--- config.mk ---
export PLATFORM = ihp-sg13g2
export DESIGN_NAME = spi_ram_arbiter
export DESIGN_NICKNAME = d
export VERILOG_FILES = /design/src/rtl/spi_ram_arb_pkg.sv /design/src/rtl/rr_arb2.sv /design/src/rtl/spi_ram_arbiter.sv
export SDC_FILE = /design/constraint.sdc
export NUM_CORES = 1
export LEC_CHECK = 0
export BUFFER_PORTS_ARGS = -buffer_cell sg13g2_buf_2
export CORE_UTILIZATION = 50
export DETAILED_ROUTE_END_ITERATION = 12
export PLACE_DENSITY = 0.93
export SETUP_SLACK_MARGIN = 0.2
export SLEW_MARGIN = 10
export SYNTH_ARGS = -nofsm -noshare
export SYNTH_HDL_FRONTEND = slang
export SYNTH_SLANG_ARGS = --single-unit
--- constraint.sdc ---
create_clock -name clk -period 1.3 [get_ports clk]
set_input_delay 0.13 -clock clk [delete_from_list [all_inputs] [get_ports clk]]
set_output_delay 0.13 -clock clk [all_outputs]
set_load 0.01 [all_outputs]
--- src/rtl/spi_ram_arb_pkg.sv ---
// Shared types and constants for the two-master SPI RAM arbiter.
package spi_ram_arb_pkg;

  localparam int ARB_AW = 16;
  localparam int ARB_DW = 32;

  typedef enum logic [2:0] {
    IDLE   = 3'd0,
    ISSUE  = 3'd1,
    SETTLE = 3'd2,
    WAIT   = 3'd3,
    DONE   = 3'd4
  } arb_state_e;

  localparam logic M_CPU = 1'b0;
  localparam logic M_AUX = 1'b1;

endpackage

--- src/rtl/rr_arb2.sv ---
// Two-requester round-robin picker; last_grant moves only when the sequencer commits a grant.
module rr_arb2
  import spi_ram_arb_pkg::*;
(
  input  logic clk,
  input  logic reset,
  input  logic req0,
  input  logic req1,
  input  logic update,
  output logic gnt_valid,
  output logic gnt_id,
  output logic last_grant
);

  always_comb begin
    gnt_valid = req0 | req1;
    if (req0 && req1) gnt_id = ~last_grant;
    else if (req1)    gnt_id = M_AUX;
    else              gnt_id = M_CPU;
  end

  // Reset to AUX so the CPU wins the first tie.
  always_ff @(posedge clk) begin
    if (!reset)      last_grant <= M_AUX;
    else if (update) last_grant <= gnt_id;
  end

endmodule

--- src/rtl/spi_ram_arbiter.sv ---
// Shares one SPI RAM controller between CPU (master 0) and an auxiliary requester (master 1).
// Optional busy-wait timeout with error flag: define ARB_TIMEOUT_EN.
//
// state  | meaning
// IDLE   | pick a winner, latch its addr/wdata/we
// ISSUE  | one-cycle rd or wr strobe to the slave
// SETTLE | ignore busy while the slave raises it
// WAIT   | hold until the relevant busy drops (or times out)
// DONE   | ack (and err on timeout) to the granted master
module spi_ram_arbiter
  import spi_ram_arb_pkg::*;
#(
  parameter int AW      = ARB_AW,
  parameter int DW      = ARB_DW,
  parameter int TIMEOUT = 1023,
  parameter int TW      = 10
) (
  input  logic          clk,
  input  logic          reset,
  input  logic          m0_req,
  input  logic          m0_we,
  input  logic [AW-1:0] m0_addr,
  input  logic [DW-1:0] m0_wdata,
  output logic [DW-1:0] m0_rdata,
  output logic          m0_ack,
  output logic          m0_err,
  input  logic          m1_req,
  input  logic          m1_we,
  input  logic [AW-1:0] m1_addr,
  input  logic [DW-1:0] m1_wdata,
  output logic [DW-1:0] m1_rdata,
  output logic          m1_ack,
  output logic          m1_err,
  output logic          s_rd,
  output logic          s_wr,
  output logic [AW-1:0] s_addr,
  output logic [DW-1:0] s_wdata,
  input  logic [DW-1:0] s_rdata,
  input  logic          s_rbusy,
  input  logic          s_wbusy,
  output logic          grant,
  output logic          busy
);

  arb_state_e state_q, state_d;
  logic       arb_update, finish, tmo_hit, tmo_reached;
  logic       gnt_valid, gnt_id, last_grant;
  logic       we_q, sel_we, busy_sel;

  rr_arb2 u_rr (
    .clk       (clk),
    .reset     (reset),
    .req0      (m0_req),
    .req1      (m1_req),
    .update    (arb_update),
    .gnt_valid (gnt_valid),
    .gnt_id    (gnt_id),
    .last_grant(last_grant)
  );

  assign sel_we   = gnt_id ? m1_we : m0_we;
  assign busy_sel = we_q ? s_wbusy : s_rbusy;
  assign grant    = last_grant;
  assign busy     = (state_q != IDLE);

`ifdef ARB_TIMEOUT_EN
  logic [TW-1:0] tmo_cnt;

  // Cleared outside WAIT, so it counts from zero on every WAIT entry.
  always_ff @(posedge clk) begin
    if (!reset)                      tmo_cnt <= '0;
    else if (state_q != WAIT)        tmo_cnt <= '0;
    else if (tmo_cnt != {TW{1'b1}})  tmo_cnt <= tmo_cnt + TW'(1);
  end

  assign tmo_reached = (tmo_cnt == TW'(TIMEOUT));
`else
  logic unused_tmo_cfg;
  assign unused_tmo_cfg = (TIMEOUT < (1 << TW));
  assign tmo_reached    = 1'b0;
`endif

  always_ff @(posedge clk) begin
    if (!reset) state_q <= IDLE;
    else        state_q <= state_d;
  end

  always_comb begin
    state_d    = state_q;
    arb_update = 1'b0;
    finish     = 1'b0;
    tmo_hit    = 1'b0;
    case (state_q)
      IDLE: begin
        if (gnt_valid) begin
          state_d    = ISSUE;
          arb_update = 1'b1;
        end
      end
      ISSUE:  state_d = SETTLE;
      SETTLE: state_d = WAIT;
      WAIT: begin
        if (!busy_sel) begin
          state_d = DONE;
          finish  = 1'b1;
        end else if (tmo_reached) begin
          state_d = DONE;
          finish  = 1'b1;
          tmo_hit = 1'b1;
        end
      end
      DONE:    state_d = IDLE;
      default: state_d = IDLE;
    endcase
  end

  // Strobes and acks are registered so they line up with ISSUE and DONE.
  always_ff @(posedge clk) begin
    if (!reset) begin
      s_rd     <= 1'b0;
      s_wr     <= 1'b0;
      s_addr   <= '0;
      s_wdata  <= '0;
      we_q     <= 1'b0;
      m0_ack   <= 1'b0;
      m1_ack   <= 1'b0;
      m0_err   <= 1'b0;
      m1_err   <= 1'b0;
      m0_rdata <= '0;
      m1_rdata <= '0;
    end else begin
      s_rd   <= 1'b0;
      s_wr   <= 1'b0;
      m0_ack <= 1'b0;
      m1_ack <= 1'b0;
      m0_err <= 1'b0;
      m1_err <= 1'b0;
      if (arb_update) begin
        we_q    <= sel_we;
        s_addr  <= gnt_id ? m1_addr  : m0_addr;
        s_wdata <= gnt_id ? m1_wdata : m0_wdata;
        s_rd    <= ~sel_we;
        s_wr    <= sel_we;
      end
      if (finish) begin
        if (last_grant == M_AUX) begin
          m1_ack <= 1'b1;
          m1_err <= tmo_hit;
          if (!we_q && !tmo_hit) m1_rdata <= s_rdata;
        end else begin
          m0_ack <= 1'b1;
          m0_err <= tmo_hit;
          if (!we_q && !tmo_hit) m0_rdata <= s_rdata;
        end
      end
    end
  end

endmodule
# After elaboration in Yosys (flattened, before gate mapping)
# Cells that the tools add are included.
# Widths: inputs -> output; s select.
classes:
  magnitude_cmp: 0
  n_eq_ne: 5
  n_shift: 0
  n_mul: 0
  mux: 15
  bitwise_logic: 4
  n_addsub: 0
  n_div: 0
  reduce_logical: 8
op_table:
  columns: ["cell", "n"]
  rows:
  - ["$mux 32", 1]
  - ["$mux 16", 1]
  - ["$pmux 3 s4", 1]
  - ["$mux 1", 10]
  - ["$eq 3x2->1 const B", 2]
  - ["$mux 3", 2]
  - ["$reduce_and 2->1", 3]
  - ["$reduce_and 3->1", 2]
  - ["$ne 2x2->1 const B", 2]
  - ["$eq 3x1->1 const B", 1]
  - ["$logic_not 3->1", 1]
  - ["$not 1->1", 3]
  - ["$reduce_bool 3->1", 1]
  - ["$logic_and 1x1->1", 1]
  - ["$or 1x1->1", 1]
word_totals:
  rom_bits: 0
  n_memories: 0
  latch_bits: 0
  reg_bits: 121
  input_bits: 136
  out_inout_bits: 120
  mem_bits_rw: 0

# Depth between registers and ports, before layout
# Gate-level depths: netlist of run 1.
depth:
  ltp_word: 4
  ltp_mapped: 6

# Modules after synthesis
# A second synthesis of run 1 with hierarchy kept.
unflattened:
  cells_unflattened: 563
  area_unflattened_um2: 10993.4
by_module_without_submodules:
  columns: ["module", "cells_per_inst", "area_per_inst_um2", "instances"]
  rows:
  - ["spi_ram_arbiter", 555, 10879.1, 1]
  - ["rr_arb2", 8, 114.3, 1]

# Worst setup path before layout of run 1
# No wires, ideal clock.
synth_path:
  kind: "register to register"
  startpoint: "register state_q[1]"
  endpoint: "register m1_rdata[10]"
  required_time_ns: 1.177
  stages_incl_launch_ff: 5
  path_slack_ns: 0.166
  arrival_ns: 1.011
  n_path_buf: 1
  cell_sequence: "dfrbpq_1 > nand3b_1 > nor4_2 > buf_8 > mux2_2"
synth_between:
  elab_chain_cells: 3
synth_lines:
  columns: ["item", "line_no", "source"]
  rows:
  - ["start, declared", "spi_ram_arbiter.sv:45", "arb_state_e state_q, state_d;"]
  - ["start signal, assigned", "spi_ram_arbiter.sv:85", "else state_q <= state_d;"]
  - ["$eq 3x2->1", "spi_ram_arbiter.sv:93", "case (state_q)"]
  - ["$mux 1", "spi_ram_arbiter.sv:93", null]
  - ["$reduce_and 3->1 (no line)", null, null]
  - ["end signal, assigned", "spi_ram_arbiter.sv:149", "if (!we_q && !tmo_hit) m1_rdata <= s_rdata;"]
  - ["end, declared", "spi_ram_arbiter.sv:31", "output logic [DW-1:0] m1_rdata,"]
# Every way passes these cells.
# A chain may end at the register's enable or synchronous reset.

# Worst setup path in the final report of run 1
layout_path:
  startpoint: "register state_q[2]"
  endpoint: "register s_wdata[25]"
layout_between:
  elab_chain_cells: 2
layout_lines:
  columns: ["item", "line_no", "source"]
  rows:
  - ["$logic_not 3->1", "spi_ram_arbiter.sv:93", null]
  - ["$mux 1", "spi_ram_arbiter.sv:93", null]
  - ["end signal, assigned", "spi_ram_arbiter.sv:141", "s_wdata <= gnt_id ? m1_wdata : m0_wdata;"]
  - ["end, declared", "spi_ram_arbiter.sv:37", "output logic [DW-1:0] s_wdata,"]
# Every way passes these cells.

==> results of run 1 <==
[per-layer routing]
metal,up-vias,routed length [microns],part of all wire [%],global-route usage (%)
Metal1,3116,-,-,-
Metal2,3394,19560,45,39.49
Metal3,744,17830,41,22.32
Metal4,40,6244,14,2.629
Metal5,-,232,0.53,0
[synth_stat cells, drive strengths merged]
master / n
dfrbpq: 121
and2: 98
mux2: 65
buf: 54
inv: 54
nand2: 51
nor4: 50
a221oi: 49
a21oi: 4
nor3: 3
o21ai: 3
a21o: 2
and3: 2
nand2b: 1
nand3: 1
nand3b: 1
nor2: 1
nor2b: 1
or2: 1
or3: 1
or4: 1
tiehi: 1
tielo: 1
[flip-flops by register name, summed over array words and instances, names as in the netlist, 3 cells and up]
signal,flops
s_wdata,32
state_q,3
m0_rdata,32
s_addr,16
m1_rdata,32
[worst paths after layout]
check                                                 end  slack (ns)  cells after the start
worst max-delay path             s_wdata[25]$_SDFFE_PN0P_       -0.04                      7
worst min-delay path            m0_rdata[10]$_SDFFE_PN0P_        0.03                      3
worst max register to register   s_wdata[25]$_SDFFE_PN0P_       -0.04                      7
worst min register to register          m1_ack$_SDFF_PN0_        0.32                      1
[cells by family (layout without fill, tap and decap cells)]
family / count (synthesis) / count (layout) / share of synthesized area [%]
AO/OA/AOI/OAI: 58 / 58 / 7.448
buffers and inverters: 108 / 574 / 7.533
flip-flops: 121 / 121 / 55.18
multiplexers: 65 / 65 / 11.52
other: 2 / 124 / 0.1351
AND/OR/NAND/NOR: 212 / 212 / 18.19
[area by class of cell]
class,count,area (sq um)
diodes,1,5.443
flip-flops and latches,121,5935
multi-input cells,335,4206
fillers,516,2564
repair buffers,464,5519
clock inverters,7,38.10
inverters,54,295.7
tie cells,123,892.7
clock buffers,49,1504
[power groups by stage]
stage,clock [mW],sequential (mW),combinational [mW]
3_3_place_gp,0,5.53,0.987
2_1_floorplan,0,5.57,0.439
5_1_grt,5.45,5.58,1.74
6_report,5.26,5.57,1.68
4_1_cts,5.15,5.51,1.28
3_5_place_dp,0,5.55,1.01
[metrics by stage]
stage	hold slack [ns]	area, sq um
5_1_grt	-0.02280	18400
2_1_floorplan	0.2442	11620
4_1_cts	0.001029	17700
3_3_place_gp	0.2892	14140
6_report	0.02715	18400
3_5_place_dp	0.2931	14140
[worst register-to-register path: stages (launching register included)]
cell	delay [ns]
dfrbpq_2	0.20
nor3_2	0.15
inv_2	0.06
buf_8	0.08
or2_1	0.16
buf_8	0.13
buf_16	0.09
a221oi_1	0.26
[repair_timing]
| item | in CTS | in global routing |
|---|---|---|
| hold buffers | 98 | 1 |
| resized for setup | 45 | 54 |
| setup endpoints to repair | 100 | 114 |
| setup buffers | 11 | 20 |
| endpoints found under the hold margin | 50 | 1 |
| pin swaps | 8 | 41 |
==> impl_metrics.yaml, run 1 <==
critical_path:
  r2r_start: "state_q[2]$_SDFFE_PN0P_"
  start_kind: "flip-flop"
  cpLargestDelayFamily: "buffers and inverters"
  critical_path_class: "flip-flop to flip-flop"
  cp_data_required_time_ns: 1.46
  critPathMaxFanout: 8
  cp_common_cell: "buf_8"
  startpoint: "state_q[2]$_SDFFE_PN0P_"
  worstPathArrival_ns: 1.50
  slowest_delay_ns: 0.26
  crit_buf_inv: 4
  worst_setup_path_end_kind: "flip-flop"
  crit_chain: "nor3_2 -> inv_2 -> buf_8 -> or2_1 -> buf_8 -> buf_16 -> a221oi_1"
  crit_slowest_cell: "a221oi_1"
logic_synthesis:
  yosysTopAreaCell: "dfrbpq_1"
  yosysTopAreaCellShare_pct: 55.18
  synth-seq-area-share_pct: 55.18
  synthTopCellsByArea: "dfrbpq_1 55%, and2_1 8.3%, a221oi_1 6.6%"
  ys_ff_latch: 121
  ys_types: 29
  netlist_area_sq_um: 10740
  ys_warn_count: 1
  avgSynthCellArea_sq_um: 18.98
  synthCells: 566
clock_network:
  clock_latency_ns: 0.38
  cts_sinks: 121
  ctsLongestPathBuffers: 3
  cts_tree: "done"
  cts_buffers: 49
  path_clk_slew_ns: 0.03
  htree_levels: 5
  cts-root-buf: "buf_8"
power:
  peakVddDrop_mv: 7.529
  p_total_mw: 12.51
  p_per_area_nw_per_um2: 680.0
  clockPowerShare_pct: 42.1
  p_comb_share_pct: 13.4
  internal_power_mw: 9.893
  p_leak_nw: 391.3
  power.switching_mw: 2.616
  pwr-share-seq_pct: 44.5
  switching_share_pct: 20.91
place:
  place_hpwl_microns: 21850
  gp_congestion: 0.6094
  portBuffers: 253
  dp_cells: 967
  pre_cts_ws_ns: 0.1046
sta:
  setup_viol: 4
  rsz0062_at_grt: "yes"
  max_freq_mhz: 747.6
  period_needed_ns: 1.338
  maxSlewViolCount: 0
  timing.final.crit_share_pct: 102.9
  drv_fanout: 1
  tns_ns: -0.05318
  tightest_slew_ns: 0.2932
  finClkSkew_ns: 0.02653
  fin_ws_ns: -0.03762
  relSlewSlack_pct: 88.31
  final_hold_viol_count: 0
die:
  die_w_microns: 181.6
  start_util_pct: 51.26
  io_pins: 256
  core_sq_um: 20960
  die_area_sq_um: 32970
  die_y_microns: 181.6
  n_tap_cell: 0
  num_rows: 38
grt:
  overflow: 0
  grtUsageTotal_pct: 15.53
  antenna_found_initial: 1
  grt_pass1_wl_microns: 55970
  grt_max_degree: 17
  grt_pass1_vias: 6874
run_status:
  run_status: "complete, but fails checks"
  violations: "max-fanout violations, negative setup slack"
drt:
  vias_per_cell: 6.321
  drc: 0
  drt-total-wl_microns: 43870
  first_iter_violations: 969
  drt-pass1-iter-count: 5
  vias: 7294
  ant_nets: 0
  wl_per_cell_microns: 38.02
run:
  drv_cap: 0
finish:
  area_delta_synth_final_pct: 71.24
  nNetsFinal: 1284
  layout_common_cells: "265 x buf_2, 121 x tiehi, 117 x dfrbpq_1"
  final_cell_count_no_fill: 1154
  drive_above_1_share_pct: 35.65
  layout_commonest_cell: "buf_2"
  utilization_pct: 87.77
min_path:
  hp-start: "s_rdata[10]"
  min_path_type: "primary input to flip-flop"
(Power assumes the default switching activity.)
==> inputs of run 2 (changes only) <==
--- a/config.mk
+++ b/config.mk
@@ -8,6 +8,7 @@
 export BUFFER_PORTS_ARGS = -buffer_cell sg13g2_buf_2
 export CORE_UTILIZATION = 50
 export DETAILED_ROUTE_END_ITERATION = 12
+export GPL_TIMING_DRIVEN = 0
 export PLACE_DENSITY = 0.93
 export SETUP_SLACK_MARGIN = 0.2
 export SLEW_MARGIN = 10
==> constraint.sdc (replaced) <==
create_clock -name clk -period 1.3 [get_ports clk]
set_input_delay 0.065 -clock clk [delete_from_list [all_inputs] [get_ports clk]]
set_output_delay 0.065 -clock clk [all_outputs]
set_load 0.01 [all_outputs]
==> run 2 against run 1 <==
- the flow now stops in global routing (5_1_grt)
- synthesized cell count is the same
- synthesized area stayed put
==> impl_metrics.yaml, run 2 <==
logic_synthesis:
  synthTopCellsByArea: "dfrbpq_1 55%, and2_1 8.3%, a221oi_1 6.6%"
  avgSynthCellArea_sq_um: 18.98
  ys_top_cells_by_count: "121 x dfrbpq_1, 98 x and2_1, 53 x inv_1, 51 x nand2_1"
  synthCells: 566
  netlist_area_sq_um: 10740
  synth-seq-area-share_pct: 55.18
  ys.flop_type: "dfrbpq_1"
  ys_types: 29
  ys_warn_count: 1
  yosysTopAreaCellShare_pct: 55.18
  ys_ff_latch: 121
  yosysMostFrequentCell: "dfrbpq_1"
  yosysTopAreaCell: "dfrbpq_1"
place:
  dp_cells: 982
  gp_congestion: 0.6021
  place_hpwl_microns: 23200
  portBuffers: 252
sta:
  worst_endpoint_kind: "register data pin"
  postGrtWorstEndpoint: "u_rr.last_grant$_SDFFE_PN1P_/D"
die:
  start_util_pct: 51.26
  io_pins: 256
  die_y_microns: 181.6
  die_w_microns: 181.6
  num_rows: 38
clock_network:
  htree_levels: 5
  ctsLongestPathBuffers: 3
  cts_buffers: 49
  cts-root-buf: "buf_8"
  cts_sinks: 121
grt:
  grt_max_degree: 17
run_status:
  stop_error: "[ERROR DPL-0038] Utilization greater than 100%, impossible to legalize"
  run_status: "did not finish"
  stop_stage: "global routing (5_1_grt)"
-- run 2: cell counts after synthesis --
No cell type changed its count.
-- run 2: repair_timing --
| item | in CTS |
|---|---|
| pin swaps | 12 |
| setup buffers | 35 |
| endpoints found under the setup margin | 112 |
| gates resized for setup | 127 |
| hold buffers | 135 |
| hold endpoints to repair | 116 |
-- run 2: cell families after synthesis --
kind of cell	after synthesis	share of synthesized area [%]
compound gates	58	7.448
buf+inv	108	7.533
flops	121	55.18
mux	65	11.52
other cells	2	0.1351
simple gates	212	18.19
-- run 2: stage by stage --
step                setup slack [ns]  util [%]  hold WS [ns]  cell area (sq um)  setup TNS, ns
floorplan                     0.1812         -        0.1792              11620              0
global placement            -0.05283     66.37        0.2442              13910         -1.162
detailed placement           -0.3538     67.86        0.2489              14220         -12.07
CTS                          0.09124     93.00       0.02574              19490              0
==> inputs of run 3 (changes only) <==
--- a/config.mk
+++ b/config.mk
@@ -6,11 +6,10 @@
 export NUM_CORES = 1
 export LEC_CHECK = 0
 export BUFFER_PORTS_ARGS = -buffer_cell sg13g2_buf_2
-export CORE_UTILIZATION = 50
+export CORE_UTILIZATION = 40
 export DETAILED_ROUTE_END_ITERATION = 12
 export GPL_TIMING_DRIVEN = 0
-export PLACE_DENSITY = 0.93
-export SETUP_SLACK_MARGIN = 0.2
+export PLACE_DENSITY_LB_ADDON = 0.15
 export SLEW_MARGIN = 10
 export SYNTH_ARGS = -nofsm -noshare
 export SYNTH_HDL_FRONTEND = slang
==> run 3 against run 2 <==
- the flow now finishes, with violations (max-fanout violations)
==> impl_metrics.yaml, run 3 (same netlist as run 1, synthesis figures left out) <==
run_status:
  run_status: "complete, but fails checks"
  violations: "max-fanout violations"
finish:
  nNetsFinal: 1314
  reg.largest.list: "m0_rdata x32, m1_rdata x32, s_wdata x32"
  area_delta_synth_final_pct: 68.77
  diodes: 0
  layout_commonest_cell: "buf_2"
  utilization_pct: 69.98
  drive_above_1_share_pct: 31.61
  final_cell_count_no_fill: 1183
  layout_common_cells: "264 x buf_2, 134 x dlygate4sd3_1, 121 x tiehi"
die:
  die_y_microns: 198.9
  io_pins: 256
  n_tap_cell: 0
  start_util_pct: 41.46
  core_sq_um: 25910
  die_w_microns: 198.9
  num_rows: 42
  die_area_sq_um: 39560
sta:
  period_needed_ns: 1.230
  maxSlewViolCount: 0
  tightest_slew_ns: 0.2473
  setup_viol: 0
  drv_fanout: 1
  max_freq_mhz: 812.8
  rsz0062_at_grt: "no"
  hold_ws_ns: 0.03491
  relSlewSlack_pct: 90.14
  finClkSkew_ns: 0.005615
  tns_ns: 0
  fin_ws_ns: 0.06961
  timing.final.crit_share_pct: 94.65
  final_hold_viol_count: 0
drt:
  drc: 0
  vias_per_cell: 5.284
  ant_nets: 0
  drt-total-wl_microns: 33140
  drt-pass1-iter-count: 5
  vias: 6251
  first_iter_violations: 353
  wl_per_cell_microns: 28.01
critical_path:
  worst_setup_path_end_kind: "flip-flop"
  start_kind: "flip-flop"
  crit_path_end: "m1_rdata[20]$_SDFFE_PN0P_"
  worstPathArrival_ns: 1.48
  reg2reg_slack_ns: 0.07
  r2r-end: "m1_rdata[20]$_SDFFE_PN0P_"
  critPathMaxFanout: 8
  r2r_start: "state_q[2]$_SDFFE_PN0P_"
  startpoint: "state_q[2]$_SDFFE_PN0P_"
  cp_data_required_time_ns: 1.55
  reg2reg_depth: 7
  critical_path_class: "flip-flop to flip-flop"
power:
  p_leak_nw: 667.6
  p_per_area_nw_per_um2: 660.9
  peakVddDrop_mv: 8.040
clock_network:
  cts_buffers: 49
  htree_levels: 5
  cts-root-buf: "buf_8"
  clock_latency_ns: 0.37
  path_clk_slew_ns: 0.02
  ctsLongestPathBuffers: 3
  cts_sinks: 121
  cts_tree: "done"
grt:
  grtUsageTotal_pct: 11.16
  antenna_found_initial: 0
  overflow: 0
  grt_pass1_wl_microns: 49380
  grt_max_degree: 17
  grt_pass1_vias: 6670
place:
  portBuffers: 252
  place_hpwl_microns: 22900
  pre_cts_ws_ns: -0.3309
  dp_cells: 986
  gp_congestion: 0.5973
run:
  drv_cap: 0
min_path:
  min_path_type: "primary input to flip-flop"
==> run 3: cell type report <==
| class | count | area (sq um) |
|---|---|---|
| Fill cell | 1126 | 7778 |
| Sequential cell | 121 | 5935 |
| Timing Repair Buffer | 441 | 4944 |
| Multi-Input combinational cell | 335 | 3999 |
| Clock buffer | 49 | 1504 |
| Tie cell | 123 | 892.7 |
| Buffer | 53 | 518.9 |
| Inverter | 54 | 299.4 |
| Clock inverter | 7 | 38.10 |
==> run 3: worst min path at each step <==
stage | startpoint | endpoint | slack [ns] | cells after the start
floorplan | m1_addr[0] | s_addr[0]$_SDFFE_PN0P_ | 0.18 | 2
global placement | m1_addr[12] | s_addr[12]$_SDFFE_PN0P_ | 0.25 | 3
detailed placement | m1_wdata[7] | s_wdata[7]$_SDFFE_PN0P_ | 0.25 | 3
CTS | m0_req | s_rd$_SDFF_PN0_ | 0.02 | 4
global route | m0_req | s_wr$_SDFF_PN0_ | 0.03 | 4
finish | m0_req | s_wr$_SDFF_PN0_ | 0.03 | 4
==> run 3: worst max-delay path: stages (launching register included) <==
cell      delay [ns]
dfrbpq_2        0.19
nand3b_1        0.13
buf_1           0.11
nor4_2          0.14
buf_2           0.14
buf_8           0.09
buf_4           0.13
mux2_2          0.19
==> run 3: report_power, final <==
part	switching, mW	internal [mW]
Clock	1.45	3.66
Sequential	0.105	5.41
Combinational	0.648	0.716
==> run 3: what timing repair did <==
| action | CTS | global route |
|---|---|---|
| resized for setup | 14 | 14 |
| setup buffers | 5 | 3 |
| hold buffers | 134 | 0 |
| pin swaps | 3 | 4 |
| endpoints found under the hold margin | 118 | 0 |
| setup endpoints to repair | 95 | 78 |
==> run 3: per-stage QoR <==
stage | power (mW) | cell area (sq um)
floorplan | 6.011 | 11620
detailed placement | 6.574 | 14250
global placement | 6.507 | 13910
CTS | 11.96 | 18060
finish | 11.98 | 18130
global route | 12.37 | 18130
==> run 3: metal layers <==
metal	routed length, microns	up-vias	track usage, %
Metal2	17410	2883	28.06
Metal5	10	-	0
Metal3	14480	191	17.39
Metal1	-	3173	-
Metal4	1233	4	0.3021
==> inputs of run 4 (changes only) <==
--- a/config.mk
+++ b/config.mk
@@ -10,6 +10,7 @@
 export DETAILED_ROUTE_END_ITERATION = 12
 export GPL_TIMING_DRIVEN = 0
 export PLACE_DENSITY_LB_ADDON = 0.15
+export SETUP_SLACK_MARGIN = 0.5
 export SLEW_MARGIN = 10
 export SYNTH_ARGS = -nofsm -noshare
 export SYNTH_HDL_FRONTEND = slang
==> run 4 against run 3 <==
- the run still ends with max-fanout violations unresolved
- die area unchanged
- clock skew barely moved
- power is 4.9% higher
- utilization is 8.4 points higher
- combinational power up 38%
- routed wire length rose by 12%
- critical path type unchanged
- critical endpoint is now s_wdata[6]$_SDFFE_PN0P_
- largest cell class is now non-clock buffers
==> impl_metrics.yaml, run 4 (same netlist as run 1, synthesis figures left out) <==
die:
  num_rows: 42
  io_pins: 256
  die_area_sq_um: 39560
  die_w_microns: 198.9
  start_util_pct: 41.46
  core_sq_um: 25910
  n_tap_cell: 0
  die_y_microns: 198.9
critical_path:
  critPathMaxFanout: 8
  worstPathArrival_ns: 1.41
  crit_slowest_cell: "dfrbpq_2"
  worst_setup_path_end_kind: "flip-flop"
  start_kind: "flip-flop"
  reg2reg_depth: 8
  slowest_delay_ns: 0.19
  critical_path_class: "flip-flop to flip-flop"
  crit_chain: "nor3_2 -> inv_4 -> or2_1 -> buf_8 -> buf_8 -> buf_16 -> buf_16 -> a221oi_1"
  cp_data_required_time_ns: 1.51
drt:
  wl_per_cell_microns: 30.51
  metal2_length_microns: 18600
  vias: 6733
  wl_metal4_microns: 3079
  drc: 0
  drt-total-wl_microns: 37140
  vias_per_cell: 5.532
  ant_nets: 0
  metal3WireLength_microns: 15440
  first_iter_violations: 398
  drt-pass1-iter-count: 5
finish:
  drive_above_1_share_pct: 36.15
  layout_commonest_cell: "buf_2"
  nNetsFinal: 1347
  final_cell_count_no_fill: 1217
  design_area_sq_um: 20310
  multi_input_area_sq_um: 4188
  diodes: 0
  fill_cells: 909
  regArea_sq_um: 5935
  area_delta_synth_final_pct: 89.09
  reg.largest.list: "m0_rdata x32, m1_rdata x32, s_wdata x32"
  layout_common_cells: "261 x buf_2, 134 x dlygate4sd3_1, 121 x tiehi"
run_status:
  run_status: "complete, but fails checks"
  violations: "max-fanout violations"
sta:
  setup_viol: 0
  max_freq_mhz: 831.3
  tightest_slew_ns: 0.2463
  period_needed_ns: 1.203
  drv_fanout: 1
  relSlewSlack_pct: 90.18
  maxSlewViolCount: 0
  timing.final.crit_share_pct: 92.53
  finClkSkew_ns: 0.005702
  rsz0062_at_grt: "yes"
  final_hold_viol_count: 0
power:
  p_per_area_nw_per_um2: 618.6
  p_leak_nw: 605.5
  peakVddDrop_mv: 33.92
run:
  drv_cap: 0
place:
  place_hpwl_microns: 23070
  portBuffers: 252
  dpl_cell_area_sq_um: 14360
  gp_congestion: 0.5912
  dp_cells: 986
clock_network:
  cts_buffers: 49
  clock_latency_ns: 0.37
  cts_tree: "done"
  htree_levels: 5
  path_clk_slew_ns: 0.03
  ctsLongestPathBuffers: 3
  cts_sinks: 121
  cts-root-buf: "buf_8"
grt:
  grt_pass1_vias: 6911
  grt_util_metal2_pct: 30.77
  grt_use_metal3_pct: 17.95
  grt_util_metal4_pct: 1.287
  antenna_found_initial: 0
  overflow: 0
  grtUsageTotal_pct: 12.13
  top_usage_layer: "Metal2"
  grt_pass1_wl_microns: 53060
  grt_max_degree: 17
min_path:
  whs_path_depth: 4
  min_path_type: "primary input to flip-flop"
## run 4: cell types whose count changed in the layout (fill, tap and decap cells not counted), moves of 3 or more
cell / change
a21oi_1: -3
a21oi_2: +3
buf_1: -12
buf_16: +40
buf_2: -3
buf_4: -9
buf_8: +18
nor4_1: -14
nor4_2: +14
## run 4: final timing paths
check / from / end / slack [ns]
min reg2reg: s_addr[12]$_SDFFE_PN0P_ / s_addr[12]$_SDFFE_PN0P_ / 0.30
min: m0_req / s_wr$_SDFF_PN0_ / 0.04
max: state_q[1]$_SDFFE_PN0P_ / s_wdata[6]$_SDFFE_PN0P_ / 0.1
max reg2reg: state_q[1]$_SDFFE_PN0P_ / s_wdata[6]$_SDFFE_PN0P_ / 0.1
## run 4: power breakdown
group | total [mW] | switching [mW] | internal [mW]
Clock | 5.17 | 1.50 | 3.67
Sequential | 5.52 | 0.117 | 5.41
Combinational | 1.88 | 0.783 | 1.09
## run 4: worst max-delay path: cells and delay by family, from the launching register on
| kind | cells | cell delay [ns] |
|---|---|---|
| AND/OR/NAND/NOR | 2 | 0.29 |
| flip-flops | 1 | 0.19 |
| AO/OA/AOI/OAI | 1 | 0.18 |
| buffers and inverters | 5 | 0.37 |
## run 4: per-layer routing
layer   share of wire, %  up-vias
Metal2                50     3123
Metal5             0.065        -
Metal4               8.3        3
Metal3                42      356
Metal1                 -     3251
## run 4: final cells by class
type	count	area share, %
Timing Repair Buffer	473	31.56
Sequential cell	121	29.22
Buffer	54	5.109
Multi-Input combinational cell	335	20.61
Clock buffer	50	7.440
Clock inverter	7	0.1876
Inverter	54	1.474
Tie cell	123	4.394
## run 4: stage by stage
stage                     util [%]  total power [mW]  setup WS [ns]  TNS (ns)  hold slack, ns
after floorplan                  -             6.016         0.1812         0          0.1792
after global placement       54.11             6.511       -0.06386    -1.671          0.2454
after detailed placement     55.43             6.578        -0.3658    -12.23          0.2493
after CTS                    76.81             12.36         0.1627         0       -0.004190
after global routing         78.40             12.94       0.008722         0         0.02913
final                        78.40             12.57        0.09713         0         0.04351
## run 4: repair_timing
action / in CTS / in global routing
endpoints found under the setup margin: 121 / 123
resized for setup: 151 / 29
setup buffers: 29 / 11
hold buffers: 134 / 0
pin swaps: 58 / 25
endpoints found under the hold margin: 119 / 0
